## src/rtl/load_store_unit.sv

```systemverilog
// Load/store unit: one outstanding bus access with byte-lane steering, load extension and a timeout.
// Build option LSU_MISALIGN_TRAP_EN: misaligned half/word accesses finish at once with err instead of going to the bus.
module load_store_unit #(
   parameter int unsigned TIMEOUT = 16
) (
   input  logic        clk,
   input  logic        rst,
   input  logic        load_en,
   input  logic [2:0]  mem_read,
   input  logic [1:0]  mem_write,
   input  logic [31:0] addr,
   input  logic [31:0] wdata,
   output logic [31:0] rdata,
   output logic        stall,
   output logic        err,
   output logic        bus_req,
   output logic        bus_we,
   output logic [31:0] bus_addr,
   output logic [31:0] bus_wdata,
   output logic [3:0]  bus_be,
   input  logic        bus_ack,
   input  logic [31:0] bus_rdata
);
   typedef enum logic [1:0] {IDLE, BUSY, DONE} state_t;
   typedef enum logic [1:0] {SZ_B, SZ_H, SZ_W} size_t;

   localparam logic [7:0] LAST = 8'(TIMEOUT - 1);

   state_t     state;
   logic [7:0] cnt;
   size_t      ld_size;
   logic       ld_signed;
   logic       ld_pend;
   logic [1:0] ld_off;

   logic       is_store;
   logic       is_load;
   logic       access;
   logic       sgn;
   logic       trap;
   size_t      size;
   logic [1:0] off;

   function automatic logic [3:0] lane_mask(input size_t sz, input logic [1:0] o);
      case (sz)
         SZ_B:    lane_mask = 4'b0001 << o;
         SZ_H:    lane_mask = 4'b0011 << o;
         default: lane_mask = 4'b1111;
      endcase
   endfunction

   function automatic logic [31:0] replicate(input size_t sz, input logic [31:0] d);
      case (sz)
         SZ_B:    replicate = {4{d[7:0]}};
         SZ_H:    replicate = {2{d[15:0]}};
         default: replicate = d;
      endcase
   endfunction

   function automatic logic [31:0] extract(input size_t sz, input logic s, input logic [1:0] o,
                                           input logic [31:0] d);
      logic [31:0] lane;
      lane = d >> {o, 3'b000};
      case (sz)
         SZ_B:    extract = {{24{s & lane[7]}}, lane[7:0]};
         SZ_H:    extract = {{16{s & lane[15]}}, lane[15:0]};
         default: extract = d;
      endcase
   endfunction

   // A store wins over a simultaneous load.
   always_comb begin
      is_store = (mem_write != 2'b00);
      is_load  = load_en && !is_store;
      access   = is_store || is_load;
      size     = SZ_W;
      sgn      = 1'b0;
      if (is_store) begin
         case (mem_write)
            2'b01:   size = SZ_B;
            2'b10:   size = SZ_H;
            default: size = SZ_W;
         endcase
      end else begin
         case (mem_read)
            3'b001:  begin size = SZ_B; sgn = 1'b1; end
            3'b010:  begin size = SZ_H; sgn = 1'b1; end
            3'b011:  size = SZ_B;
            3'b100:  size = SZ_H;
            default: size = SZ_W;
         endcase
      end
      case (size)
         SZ_B:    off = addr[1:0];
         SZ_H:    off = {addr[1], 1'b0};
         default: off = 2'b00;
      endcase
   end

`ifdef LSU_MISALIGN_TRAP_EN
   assign trap = ((size == SZ_H) && addr[0]) || ((size == SZ_W) && (addr[1:0] != 2'b00));
`else
   assign trap = 1'b0;
`endif

   assign stall = !rst && ((state == BUSY) || ((state == IDLE) && access));

   always_ff @(posedge clk or posedge rst) begin
      if (rst) begin
         state     <= IDLE;
         cnt       <= '0;
         bus_req   <= 1'b0;
         bus_we    <= 1'b0;
         bus_be    <= '0;
         bus_addr  <= '0;
         bus_wdata <= '0;
         rdata     <= '0;
         err       <= 1'b0;
         ld_size   <= SZ_W;
         ld_signed <= 1'b0;
         ld_pend   <= 1'b0;
         ld_off    <= '0;
      end else begin
         rdata <= '0;
         err   <= 1'b0;
         case (state)
            IDLE: begin
               if (access && trap) begin
                  err   <= 1'b1;
                  state <= DONE;
               end else if (access) begin
                  cnt       <= '0;
                  bus_req   <= 1'b1;
                  bus_we    <= is_store;
                  bus_addr  <= {addr[31:2], 2'b00};
                  bus_be    <= lane_mask(size, off);
                  bus_wdata <= replicate(size, wdata);
                  ld_pend   <= is_load;
                  ld_size   <= size;
                  ld_signed <= sgn;
                  ld_off    <= off;
                  state     <= BUSY;
               end
            end
            BUSY: begin
               if (bus_ack) begin
                  bus_req <= 1'b0;
                  bus_we  <= 1'b0;
                  state   <= DONE;
                  if (ld_pend)
                     rdata <= extract(ld_size, ld_signed, ld_off, bus_rdata);
               end else if (cnt == LAST) begin
                  bus_req <= 1'b0;
                  bus_we  <= 1'b0;
                  err     <= 1'b1;
                  state   <= DONE;
               end else begin
                  cnt <= cnt + 8'd1;
               end
            end
            DONE: begin
               ld_pend <= 1'b0;
               state   <= IDLE;
            end
            default: state <= IDLE;
         endcase
      end
   end
endmodule

```

## config.mk

```make
export PLATFORM = asap7
export DESIGN_NAME = load_store_unit
export DESIGN_NICKNAME = d
export VERILOG_FILES = /design/src/rtl/load_store_unit.sv
export SDC_FILE = /design/constraint.sdc
export NUM_CORES = 1
export LEC_CHECK = 0
export ABC_AREA = 1
export BUFFER_PORTS_ARGS = -buffer_cell BUFx3_ASAP7_75t_R
export CORE_MARGIN = 1
export CORE_UTILIZATION = 58
export CORNER = BC
export DETAILED_ROUTE_END_ITERATION = 8
export PLACE_DENSITY_LB_ADDON = 0.2
export SETUP_SLACK_MARGIN = 10.0
export SYNTH_ARGS = -nofsm -noshare
export SYNTH_HDL_FRONTEND = slang
export SYNTH_SLANG_ARGS = --single-unit
```

## constraint.sdc

```tcl
# times in ps, capacitances in fF
create_clock -name clk -period 550 [get_ports clk]
set_input_delay 55 -clock clk [delete_from_list [all_inputs] [get_ports clk]]
set_output_delay 55 -clock clk [all_outputs]
set_load 5 [all_outputs]
```

Yosys cells after proc, flatten, opt, wreduce, memory -nomap -nowiden
Index checks and enable logic that the tools add are counted.
{"block": "word_totals", "reg_bits": 117, "out_inout_bits": 104, "latch_bits": 0, "elab_cells": 86, "input_bits": 105, "n_memories": 0, "mem_bits_ro": 0, "ram_bits": 0}
{"block": "classes", "div_mod_pow": 0, "mux": 31, "addsub": 1, "n_mul": 0, "shifts": 3, "eq_ne": 15, "n_lt_le_gt_ge": 0, "n_bitwise": 2, "n_reduce_logical": 21}
{"op": "one-hot mux 32 bit (2 select lines)", "count": 2}
{"op": "two-way mux 32 bit", "count": 3}
{"op": "right shift 32 x 5 -> 16 bit", "count": 1}
{"op": "two-way mux 8 bit", "count": 3}
{"op": "one-hot mux 2 bit (2 select lines)", "count": 4}
{"op": "one-hot mux 8 bit (2 select lines)", "count": 1}
{"op": "two-way mux 1 bit", "count": 10}
{"op": "adder 8 x 1 -> 8 bit, second input constant", "count": 1}
{"op": "equality test 2 x 1 -> 1 bit, second input constant", "count": 4}
{"op": "equality test 8 x 4 -> 1 bit, second input constant", "count": 1}
{"op": "two-way mux 2 bit", "count": 4}
{"op": "one-hot mux 4 bit (2 select lines)", "count": 1}
{"op": "equality test 3 x 2 -> 1 bit, second input constant", "count": 2}
{"op": "zero test 2 bit", "count": 3}
{"op": "inequality test 2 bit, second input constant", "count": 3}
{"op": "one-hot mux 1 bit (2 select lines)", "count": 3}
{"op": "AND reduction 2 bit", "count": 3}
{"op": "nonzero test 2 bit", "count": 3}
{"op": "OR reduction 2 bit", "count": 3}
{"op": "equality test 2 bit, second input constant", "count": 2}
{"op": "AND reduction 4 bit", "count": 1}
{"op": "<< shifter 1 x 2 -> 4 bit, first input constant", "count": 1}
{"op": "<< shifter 2 x 2 -> 4 bit, first input constant", "count": 1}
{"op": "equality test 3 x 1 -> 1 bit, second input constant", "count": 1}
{"op": "other kinds (7)", "count": 12}

Longest topological paths before layout
Gate-level depths: netlist of run 1.
{"block": "depth", "depth_word": 8, "ltp_mapped": 10, "ltp_nobuf": 8}

Worst setup path after synthesis of run 1
No wires, ideal clock.
{"block": "synth_path", "path_kind": "register to register", "from": "register state[0]", "to": "register cnt[0]", "t_arrival_ps": 182.8, "required_ps": 535.4, "setup_slack_ps": 352.6, "synth_period_minus_slack_ps": 197.4, "path_buffers": 2, "setup_time_ps": 14.6, "stages_incl_launch_ff": 10, "path_cell_list": "DFFASRHQNx1 > NAND2x1 > AOI21x1 > BUFx4f > INVx4 > AND2x2 > INVx2 > NAND2x2 > BUFx12f > OA21x2"}
{"block": "synth_via", "elab_chain_len": 3, "elab_cells_between_ends": 8, "cone_classes": "4 x eq/ne; 1 x mux; 3 x reduce/logical"}
{"element": "from (decl)", "line": "29", "source": "state_t state;"}
{"element": "from (signal assigned)", "line": "110", "source": "state <= IDLE;"}
{"element": "from (signal assigned)", "line": "130", "source": "state <= DONE;"}
{"element": "from (signal assigned)", "line": "142", "source": "state <= BUSY;"}
{"element": "equality test 2 x 1 -> 1 bit / zero test 2 bit (equally long branches)", "line": "126", "source": "case (state)"}
{"element": "inequality test 2 bit (no source line) / nonzero test 2 bit (equally long branches)"}
{"element": "AND reduction 4 bit (no source line)"}
{"element": "to (signal assigned)", "line": "158", "source": "cnt <= cnt + 8'd1;"}
{"element": "to (decl)", "line": "30", "source": "logic [7:0] cnt;"}
Parallel ways exist; a longest one is shown, timed or not.
A chain may end at the register's enable or synchronous reset.

Worst setup path in the final report of run 1
{"block": "layout_path", "from": "register state[0]", "to": "register cnt[6]"}
Same word-level chain as after synthesis.

==> results.md, run 1 <==
- Clock root buffer: BUFx4
- Vias: 7223
- Switch share: 45.4%
- Cell variety after synth: 34
- CTS tree: done
- Post_cts resized: 0
- Reg2reg end: cnt[6]
- Synthesized flop and latch total: 117
- Syn_area_per_cell: 0.133 um^2
- Endpoints failing hold: 0
- I/O pin cnt: 209
- Sink Count: 117
- Critical path fanouts, max: 109
- Worst skew pair latency: 64 ps
- Max_cap viols: 0
- DP HPWL: 1550 um
- Switching Power: 0.869 mW
- Pint: 1.04 mW
- Reg2Reg Launch Point: state[0]
- Slew Viols, Final: 0
- Power Dens Cells: 15100 nW/um^2
- Share of layout cells above drive strength 1: 27.7%
- Core box area: 164 um^2
- Setup TNS: 0 ps
- Seq pwr share: 28.1%
- Placed cell areas: 121 um^2
- First DRT Iteration DRCs: 213
- H-tree depth: 4
- Length of routed wiring on M2: 660 um
- Die Y-Extent: 15.0 um
- Clk buf depth: 2
- Arrival @ worst endpoint: 377 ps
- Unrepaired setup endpoints after global routing: no
- Count of final setup violators: 0
- Nets: 1153
- Global-route wire length before repair: 3340 um
- Mapped Cells: 742
- Routability cong.: 0.591
- Filler cells: 888
- Pre-CTS setup slack: 218 ps
- WHS Path Cells: 2
- Gate power share: 52.7%
- Drt drc: 0
- Most common cell in the synthesized netlist: INVx1
- P&R area growth vs syn: 28.4%
- Worst Clk Skew: 6.85 ps
- Remaining antenna violation count: 0
- Top cells by area, synth: DFFASRHQNx1 45%, AOI21x1 8.6%, NOR2x1 8.3%
- Crit path time final: 325 ps
- Ys async rst share: 100%
- Tightest Hold Check Type: input pin to flop
- I/O Buffers: 206
- Mapped cell area: 98.6 um^2
- Slew Limit Headroom: 20.0%
- Ys Warns: 1
- Cts hold-fix bufs: 0
- CTS Buf Count: 17
- Drt pass-1 iters: 4
- Hold Path End: bus_wdata[1]
- Clock power share: 19.2%
- Worst Tran Pin Value: 256 ps
- Seq/Total Area, Yosys: 45.0%
- Critical Path Source Type: flop
- CP required: 601 ps
- Setup bufs post-CTS: 0
- CP Capture Type: flop
- Design area: 127 um^2
- Diode count: 0
- M3 Wirelength: 989 um
- Row cnt: 47
- Global route overflow: 0
- Chip Width: 15.0 um
- Final period utilization: 59.2%
- Max frequency: 3.07 GHz
- Outcome: finished, final reports clean
- DRT Wirelength: 2050 um
- Hold Crit Start: wdata[1]
- Hold slack: 1.97 ps
- Critical path type: flop to flop
- Synth cell count leaders: 153 x INVx1, 117 x DFFASRHQNx1, 94 x NOR2x1
- Pleak: 60.8 nW
- Die footprint: 226 um^2
- WL per Instance: 1.78 um
- Vias in the first global route: 6941
- Area leader, netlist: DFFASRHQNx1
- Initial Utilization: 60.0%
- Routed wl M4: 277 um
- Largest net degree at the start of global routing: 110
- Synth top area share: 45.0%
- Worst reg2reg path depth: 9
- Largest vdd supply drop: 0.00611 V
- Final worst slack: 225 ps
- Drt via density: 6.25
- GR Util All Layers: 11.4%
- Reg2Reg Setup Slack: 225 ps
- Reg clk slew, reported paths: 12 ps
- Finished Layout Cells: 1155
- Placed Cells: 1123
- Ys flop type: DFFASRHQNx1
per-stage QoR:
step / power, mW / utilization, %
floorplan: 1.33 / -
global placement: 1.54 / 73.8
detailed placement: 1.55 / 73.8
CTS: 1.91 / 77.0
global route: 1.98 / 77.0
finish: 1.91 / 77.0
state kept, by name, summed over array words and instances, names as in the netlist:
signal and flops:
bus_addr 30, rdata 32, bus_be 4, ld_size 2, bus_we 1, state 2, cnt 8, ld_pend 1
ld_off 2, bus_req 1, bus_wdata 32, ld_signed 1, err 1
logic make-up (layout without fill, tap and decap cells):
family,after synthesis,in the layout,share of synthesized area [%]
AO/OA/AOI/OAI,206,206,23.0
XOR/XNOR,6,6,0.976
buffers and inverters,202,404,11.1
flip-flops,117,117,45.0
other,2,119,0.0887
AND/OR/NAND/NOR,209,209,19.9
worst max-delay path, cell delays in order (launching register included):
cell         delay (ps)
DFFASRHQNx1          59
NAND2x1              20
AOI21x1              10
BUFx6f               48
INVx4                59
AND2x2               27
INVx2                 9
NAND2x2              32
NOR2x1               19
NOR2x1               10
cell usage in the layout (no fill, tap or decap), types with 2 or more instances in the layout:
master / instances
AND2x2: 13
NAND2x1: 80
NAND3x1: 2
BUFx3: 209
BUFx10: 16
OAI21x1: 42
OA21x2: 11
TIEHIx1: 117
AO21x1: 57
AOI22x1: 7
INVx4: 4
INVx5: 7
INVx1: 152
AOI21x1: 73
AO32x1: 7
NAND2x2: 5
XOR2x2: 5
TIELOx1: 2
DFFASRHQNx1: 117
NOR2x1: 94
BUFx8: 2
INVx3: 3
NOR2x2: 5
OAI22x1: 8
NOR3x1: 5
INVx2: 7
routing by layer:
layer	vias to the layer above	global-route usage [%]	share of wire, %
M6	0	0	0
M5	0	4.83	6.0
M4	130	5.50	14
M1	2776	-	-
M7	-	0	0
M2	3807	23.9	32
M3	510	22.2	48
worst max-delay path by stage:
stage,startpoint,to,slack (ps),cells past startpoint
2_1_floorplan,rst,ld_size[1],190,1
3_3_place_gp,mem_write[0],cnt[6],222,10
3_5_place_dp,mem_write[1],cnt[6],218,10
4_1_cts,state[0],cnt[6],224,9
5_1_grt,state[0],cnt[6],213,9
6_report,state[0],cnt[6],225,9
cell type report:
cell class | instances | area, um^2 | area share (%)
inverters | 162 | 7.33 | 5.79
multi-input cells | 421 | 43.3 | 34.2
flip-flops and latches | 117 | 44.4 | 35.0
well taps | 94 | 2.74 | 2.17
repair buffers | 210 | 18.4 | 14.6
tie cells | 119 | 5.21 | 4.11
clock buffers | 20 | 3.95 | 3.12
clock inverters | 12 | 1.33 | 1.05
power groups by stage:
stage                     Clock (mW)  Sequential (mW)  Combinational [mW]
after floorplan                    0            0.502               0.831
after global placement             0            0.540               0.996
after detailed placement           0            0.541                1.00
after CTS                      0.371            0.537                1.01
after global routing           0.383            0.543                1.05
final                          0.368            0.536                1.01
No activity file was read; power rests on OpenSTA's default activity.
==> run 2: changes to the inputs <==
--- a/config.mk
+++ b/config.mk
@@ -8,7 +8,7 @@
 export ABC_AREA = 1
 export BUFFER_PORTS_ARGS = -buffer_cell BUFx3_ASAP7_75t_R
 export CORE_MARGIN = 1
-export CORE_UTILIZATION = 58
+export CORE_UTILIZATION = 49
 export CORNER = BC
 export DETAILED_ROUTE_END_ITERATION = 8
 export PLACE_DENSITY_LB_ADDON = 0.2
==> constraint.sdc (replaced) <==
# times in ps, capacitances in fF
create_clock -name clk -period 270 [get_ports clk]
set_input_delay 27 -clock clk [delete_from_list [all_inputs] [get_ports clk]]
set_output_delay 27 -clock clk [all_outputs]
set_load 5 [all_outputs]
==> run 2 against run 1 <==
  * Sequential share of layout area shrank 4.8 points
  * Utilization shrank 3.2 points
  * Global-route usage shrank 0.12 points
  * Worst hold slack gained 0.27 ps
  * Setup slack lost 180 ps
  * Critical path type unchanged
==> results.md, run 2 (synthesis results as in run 1) <==
- Gate power share: 56.5% (+3.8 points)
- Core box area: 199 um^2 (+21%)
- Clock root buffer: BUFx4
- Crit-path leading delay family: buffers and inverters
- Worst Clk Skew: 5.20 ps (-1.65 ps)
- First DRT Iteration DRCs: 167 (-22%)
- Crit path time final: 229 ps (-96.5 ps)
- Die footprint: 262 um^2 (+16%)
- Critical Path, Cell by Cell: NAND2x1 -> AOI21x1 -> BUFx6f -> OAI21x1 -> NOR2x1 -> BUFx2 -> AOI21x1 -> BUFx2
- Chip Width: 16.2 um (+7.6%)
- Slew Limit Headroom: 57.0% (+37 points)
- Switching Power: 1.85 mW (+110%)
- P&R area growth vs syn: 48.6%
- Clk buf depth: 2 (unchanged)
- Final period utilization: 84.8% (+26 points)
- Sink Count: 117 (unchanged)
- Pint: 2.29 mW (+120%)
- CTS tree: done
- Vias: 8516 (+18%)
- DRT Wirelength: 2370 um (+16%)
- Drt via density: 5.96 (-4.8%)
- Count of final setup violators: 0 (unchanged)
- CP Capture Type: flop
- Critical path type: flop to flop
- Endpoints failing hold: 0 (unchanged)
- Global-route wire length before repair: 3860 um (+15%)
- Drt drc: 0 (unchanged)
- Routability cong.: 0.560 (-5.3%)
- Most common cell after layout, fill and taps aside: BUFx2
- Final Util: 73.8% (-3.2 points)
- Setup bufs post-CTS: 0 (unchanged)
- Cts hold-fix bufs: 237 (+237)
- Seq pwr share: 25.2% (-2.9 points)
- Worst path slowest cell: DFFASRHQNx1
- Power Dens Cells: 28300 nW/um^2 (+87%)
- Arrival @ worst endpoint: 277 ps (-99 ps)
- Global route overflow: 0 (unchanged)
- Final worst slack: 41.0 ps (-184 ps)
- Placed Cells: 1147 (+2.1%)
- Share of layout cells above drive strength 1: 42.2% (+14 points)
- Slew Viols, Final: 0 (unchanged)
- Reg clk slew, reported paths: 11 ps (about the same)
- Largest vdd supply drop: 0.00838 V (+37%)
- Worst skew pair latency: 63 ps (about the same)
- Top Usage Layer GRT: M2
- Worst Tran Pin Value: 138 ps (-119 ps)
- M2 usage in global routing: 23.9% (-0.036 points)
- Vias in the first global route: 8225 (+18%)
- Pwr Total: 4.14 mW (+120%)
- Unrepaired setup endpoints after global routing: no
- I/O Buffers: 206 (unchanged)
- Max_cap viols: 0 (unchanged)
- H-tree depth: 4 (unchanged)
- Largest net degree at the start of global routing: 64 (-42%)
- Critical path fanouts, max: 63 (-42%)
- Clock power share: 18.3% (-0.9 points)
- CTS Buf Count: 17 (unchanged)
- Remaining antenna violation count: 0 (unchanged)
- Nets: 1418 (+23%)
- Largest registers: bus_wdata: 32 flops, rdata: 32 flops, bus_addr: 30 flops
- I/O pin cnt: 209 (unchanged)
- Row cnt: 52 (+11%)
- Pleak: 73.4 nW (+21%)
- Switch share: 44.7% (-0.75 points)
- Initial Utilization: 49.6% (-10 points)
- Slowest cell delay on critical path: 59 ps (about the same)
- Drt pass-1 iters: 3 (-1)
- Post_cts resized: 0 (unchanged)
- Grt M3 use: 23.3% (+1.1 points)
- CP bufs+invs: 3 (unchanged)
- Finished Layout Cells: 1430 (+24%)
- Die Y-Extent: 16.2 um (+7.6%)
- Pre-CTS setup slack: 53.9 ps (-164 ps)
- Max frequency: 4.37 GHz (+42%)
- M4 Use GR: 3.99% (-1.5 points)
- Outcome: finished, final reports clean
- Tightest Hold Check Type: input pin to flop
- Most frequent cells in the layout: 251 x BUFx2, 218 x BUFx3, 152 x INVx1, 117 x DFFASRHQNx1, 117 x TIEHIx1
- Setup TNS: 0 ps (unchanged)
- CP required: 318 ps (-283 ps)
- DP HPWL: 1610 um (+3.8%)
- Critical Path Source Type: flop
- WL per Instance: 1.66 um (-6.6%)
- GR Util All Layers: 11.3% (-0.12 points)
- Diode count: 0 (unchanged)
==> run 2: layout make-up <==
cell class	instances	area (um^2)
Timing Repair Buffer	475	38.2
Sequential cell	117	44.4
Clock buffer	20	4.01
Fill cell	1006	52.1
Inverter	162	7.35
Tap cell	104	3.03
Tie cell	119	5.21
Multi-Input combinational cell	421	43.3
Clock inverter	12	1.09
==> run 2: worst register-to-register path: cells and delay by family (launching register included) <==
family	cells	stage delay, ps
AO/OA/AOI/OAI	3	63
flip-flops	1	59
AND/OR/NAND/NOR	2	29
buffers and inverters	3	66
==> run 2: stage by stage <==
stage / area [um^2] / hold slack, ps
after floorplan: 104 / 29.9
after global placement: 123 / 38.3
after detailed placement: 123 / 38.9
after CTS: 146 / -10.9
after global routing: 147 / 0.00543
final: 147 / 2.24
==> run 2: final timing paths <==
path                       slack (ps)  cells after the start      from             to
setup / recovery                   41                      8  state[0]  bus_wdata[26]
hold / removal                      2                      4   addr[6]    bus_addr[6]
setup reg to reg                   41                      8  state[0]  bus_wdata[26]
hold reg to reg                    39                      1    bus_we         bus_we
max in group asynchronous         169                      5       rst  bus_wdata[24]
min in group asynchronous          10                      4       rst         cnt[5]
==> run 2: power by group through the flow <==
stage               clock network [mW]  registers, mW  logic (mW)
floorplan                            0           1.02        1.69
global placement                     0           1.05        2.10
detailed placement                   0           1.05        2.11
CTS                              0.764           1.04        2.32
global route                     0.789           1.06        2.43
finish                           0.758           1.04        2.34
==> run 2: routing by layer <==
layer  wire [um]  share of wire, %
M7             0                 0
M3          1180                50
M6             0                 0
M4           261                11
M2           798                34
M5           129               5.4
==> run 3: changes to the inputs <==
==> constraint.sdc (replaced) <==
# times in ps, capacitances in fF
create_clock -name clk -period 190 [get_ports clk]
set_input_delay 19 -clock clk [delete_from_list [all_inputs] [get_ports clk]]
set_output_delay 19 -clock clk [all_outputs]
set_load 5 [all_outputs]
==> run 3 against run 2 <==
  * The run now ends with negative setup slack unresolved
  * Die area stayed put
  * First-iteration DRC count grew 4.8%
  * Utilization up 6.2 points
  * Count of clock-buffer cells in the layout rose by 2
  * Sequential cell count unchanged
==> results.md, run 3 (synthesis results as in run 1) <==
- Critical path fanouts, max: 3 (-95%)
- First DRT Iteration DRCs: 175 (+4.8%)
- Largest vdd supply drop: 0.0123 V (+47%)
- H-tree depth: 4 (unchanged)
- Max frequency: 5.26 GHz
- CTS tree: done
- Power Dens Cells: 40500 nW/um^2 (+43%)
- Setup TNS: -0.286 ps (-0.286 ps)
- Final Util: 80.0% (+6.2 points)
- Count of final setup violators: 1 (+1)
- Outcome: complete, but fails checks
- Vias in the first global route: 8645 (+5.1%)
- GR Util All Layers: 12.0% (+0.71 points)
- DRT Wirelength: 2760 um (+16%)
- WHS Path Cells: 6 (+2)
- Unrepaired setup endpoints after global routing: yes
- Crit path time final: 190 ps
- Final worst slack: -0.286 ps (-41.3 ps)
- Tightest Hold Check Type: input pin to flop
- Initial Utilization: 49.6% (unchanged)
- Slew Limit Headroom: 74.4% (+17 points)
- CP required: 171 ps (-147 ps)
- Drt via density: 6.02 (+1.1%)
- Worst skew pair latency: 61 ps (-2 ps)
- Critical Path Source Type: flop
- WL per Instance: 1.82 um (+9.7%)
- Core box area: 199 um^2 (unchanged)
- Chip Width: 16.2 um (unchanged)
- Largest registers: bus_wdata: 32 flops, rdata: 32 flops, bus_addr: 30 flops
- Endpoints failing hold: 0 (unchanged)
- Final period utilization: 100%
- Reg clk slew, reported paths: 11 ps (about the same)
- Most common cell after layout, fill and taps aside: BUFx2
- DP HPWL: 1660 um (+3.3%)
- Critical path type: flop to output port
- Remaining antenna violation count: 0 (unchanged)
- Row cnt: 52 (unchanged)
- Worst reg2reg path depth: 10 (+2)
- CTS Buf Count: 17 (unchanged)
- Worst Tran Pin Value: 81.8 ps (-55.7 ps)
- Most frequent cells in the layout: 284 x BUFx2, 245 x BUFx3, 151 x INVx1, 117 x DFFASRHQNx1, 117 x TIEHIx1
- I/O Buffers: 206 (unchanged)
- Nets: 1504 (+6.1%)
- Slew Viols, Final: 0 (unchanged)
- CP Capture Type: output port
- Clk buf depth: 2 (unchanged)
- Vias: 9125 (+7.2%)
- Die footprint: 262 um^2 (unchanged)
- Global route overflow: 0 (unchanged)
- Arrival @ worst endpoint: 171 ps (-106 ps)
- Sink Count: 117 (unchanged)
- Max_cap viols: 0 (unchanged)
- Clock root buffer: BUFx4
- Failing checks: negative setup slack
- Worst Clk Skew: 3.47 ps (-1.73 ps)
- Diode count: 0 (unchanged)
- Drt pass-1 iters: 4 (+1)
- Pleak: 85.3 nW (+16%)
- Drt drc: 0 (unchanged)
- P&R area growth vs syn: 61.1%
- Placed Cells: 1166 (+1.7%)
- Finished Layout Cells: 1516 (+6.0%)
- Share of layout cells above drive strength 1: 48.7% (+6.6 points)
- Routability cong.: 0.570 (+1.8%)
- Global-route wire length before repair: 4080 um (+5.7%)
- Die Y-Extent: 16.2 um (unchanged)
- I/O pin cnt: 209 (unchanged)
- Largest net degree at the start of global routing: 43 (-33%)
## run 3: critical path, cell delays in order (launching register included)
cell         delay, ps
DFFASRHQNx1         46
BUFx3               19
AO21x2              19
NOR2x1               8
BUFx3               17
## run 3: final timing paths
path                               start           to  slack [ps]
setup / recovery                state[0]        stall        -0.3
hold / removal             bus_rdata[12]    rdata[12]           2
setup reg to reg                state[1]       cnt[7]           2
hold reg to reg                   bus_we       bus_we          38
max in group asynchronous            rst    rdata[24]         113
min in group asynchronous            rst  bus_addr[5]           8
## run 3: report_power, final
part           switching (mW)  internal, mW
Clock                   0.427         0.638
Sequential              0.242          1.26
Combinational            2.17          1.71
## run 3: routing by layer
layer / track usage, % / up-vias / wire length, um
M2: 24.7 / 4815 / 887
M4: 4.14 / 151 / 297
M6: 0 / 0 / 0
M1: - / 3478 / -
M3: 25.6 / 681 / 1450
M7: 0 / - / 0
M5: 4.11 / 0 / 127
## run 3: final cells by class
| type | count | area [um^2] |
|---|---|---|
| timing repair buffer | 561 | 48.2 |
| multi-input combinational | 421 | 45.7 |
| sequential | 117 | 44.4 |
| fill | 876 | 39.7 |
| inverter | 162 | 7.41 |
| tie | 119 | 5.21 |
| clock buffer | 22 | 4.20 |
| tap | 104 | 3.03 |
| clock inverter | 10 | 0.831 |
## run 3: repair_timing
item / CTS / global route
setup endpoints to repair: 85 / 84
hold buffers: 244 / 39
setup buffers: 16 / 9
gates cloned: 1 / 11
endpoints found under the hold margin: 132 / 38
resized for setup: 15 / 73
pin swaps: 7 / 18
## run 3: metrics by stage
step | area (um^2) | power, mW | hold slack (ps) | worst slack [ps]
after floorplan | 104 | 3.87 | 21.9 | 1.69
after global placement | 125 | 4.52 | 32.8 | 3.10
after detailed placement | 125 | 4.55 | 32.9 | -0.488
after CTS | 151 | 5.94 | -7.60 | -3.58
after global routing | 159 | 6.62 | 0.133 | -7.27
final | 159 | 6.44 | 1.70 | -0.286
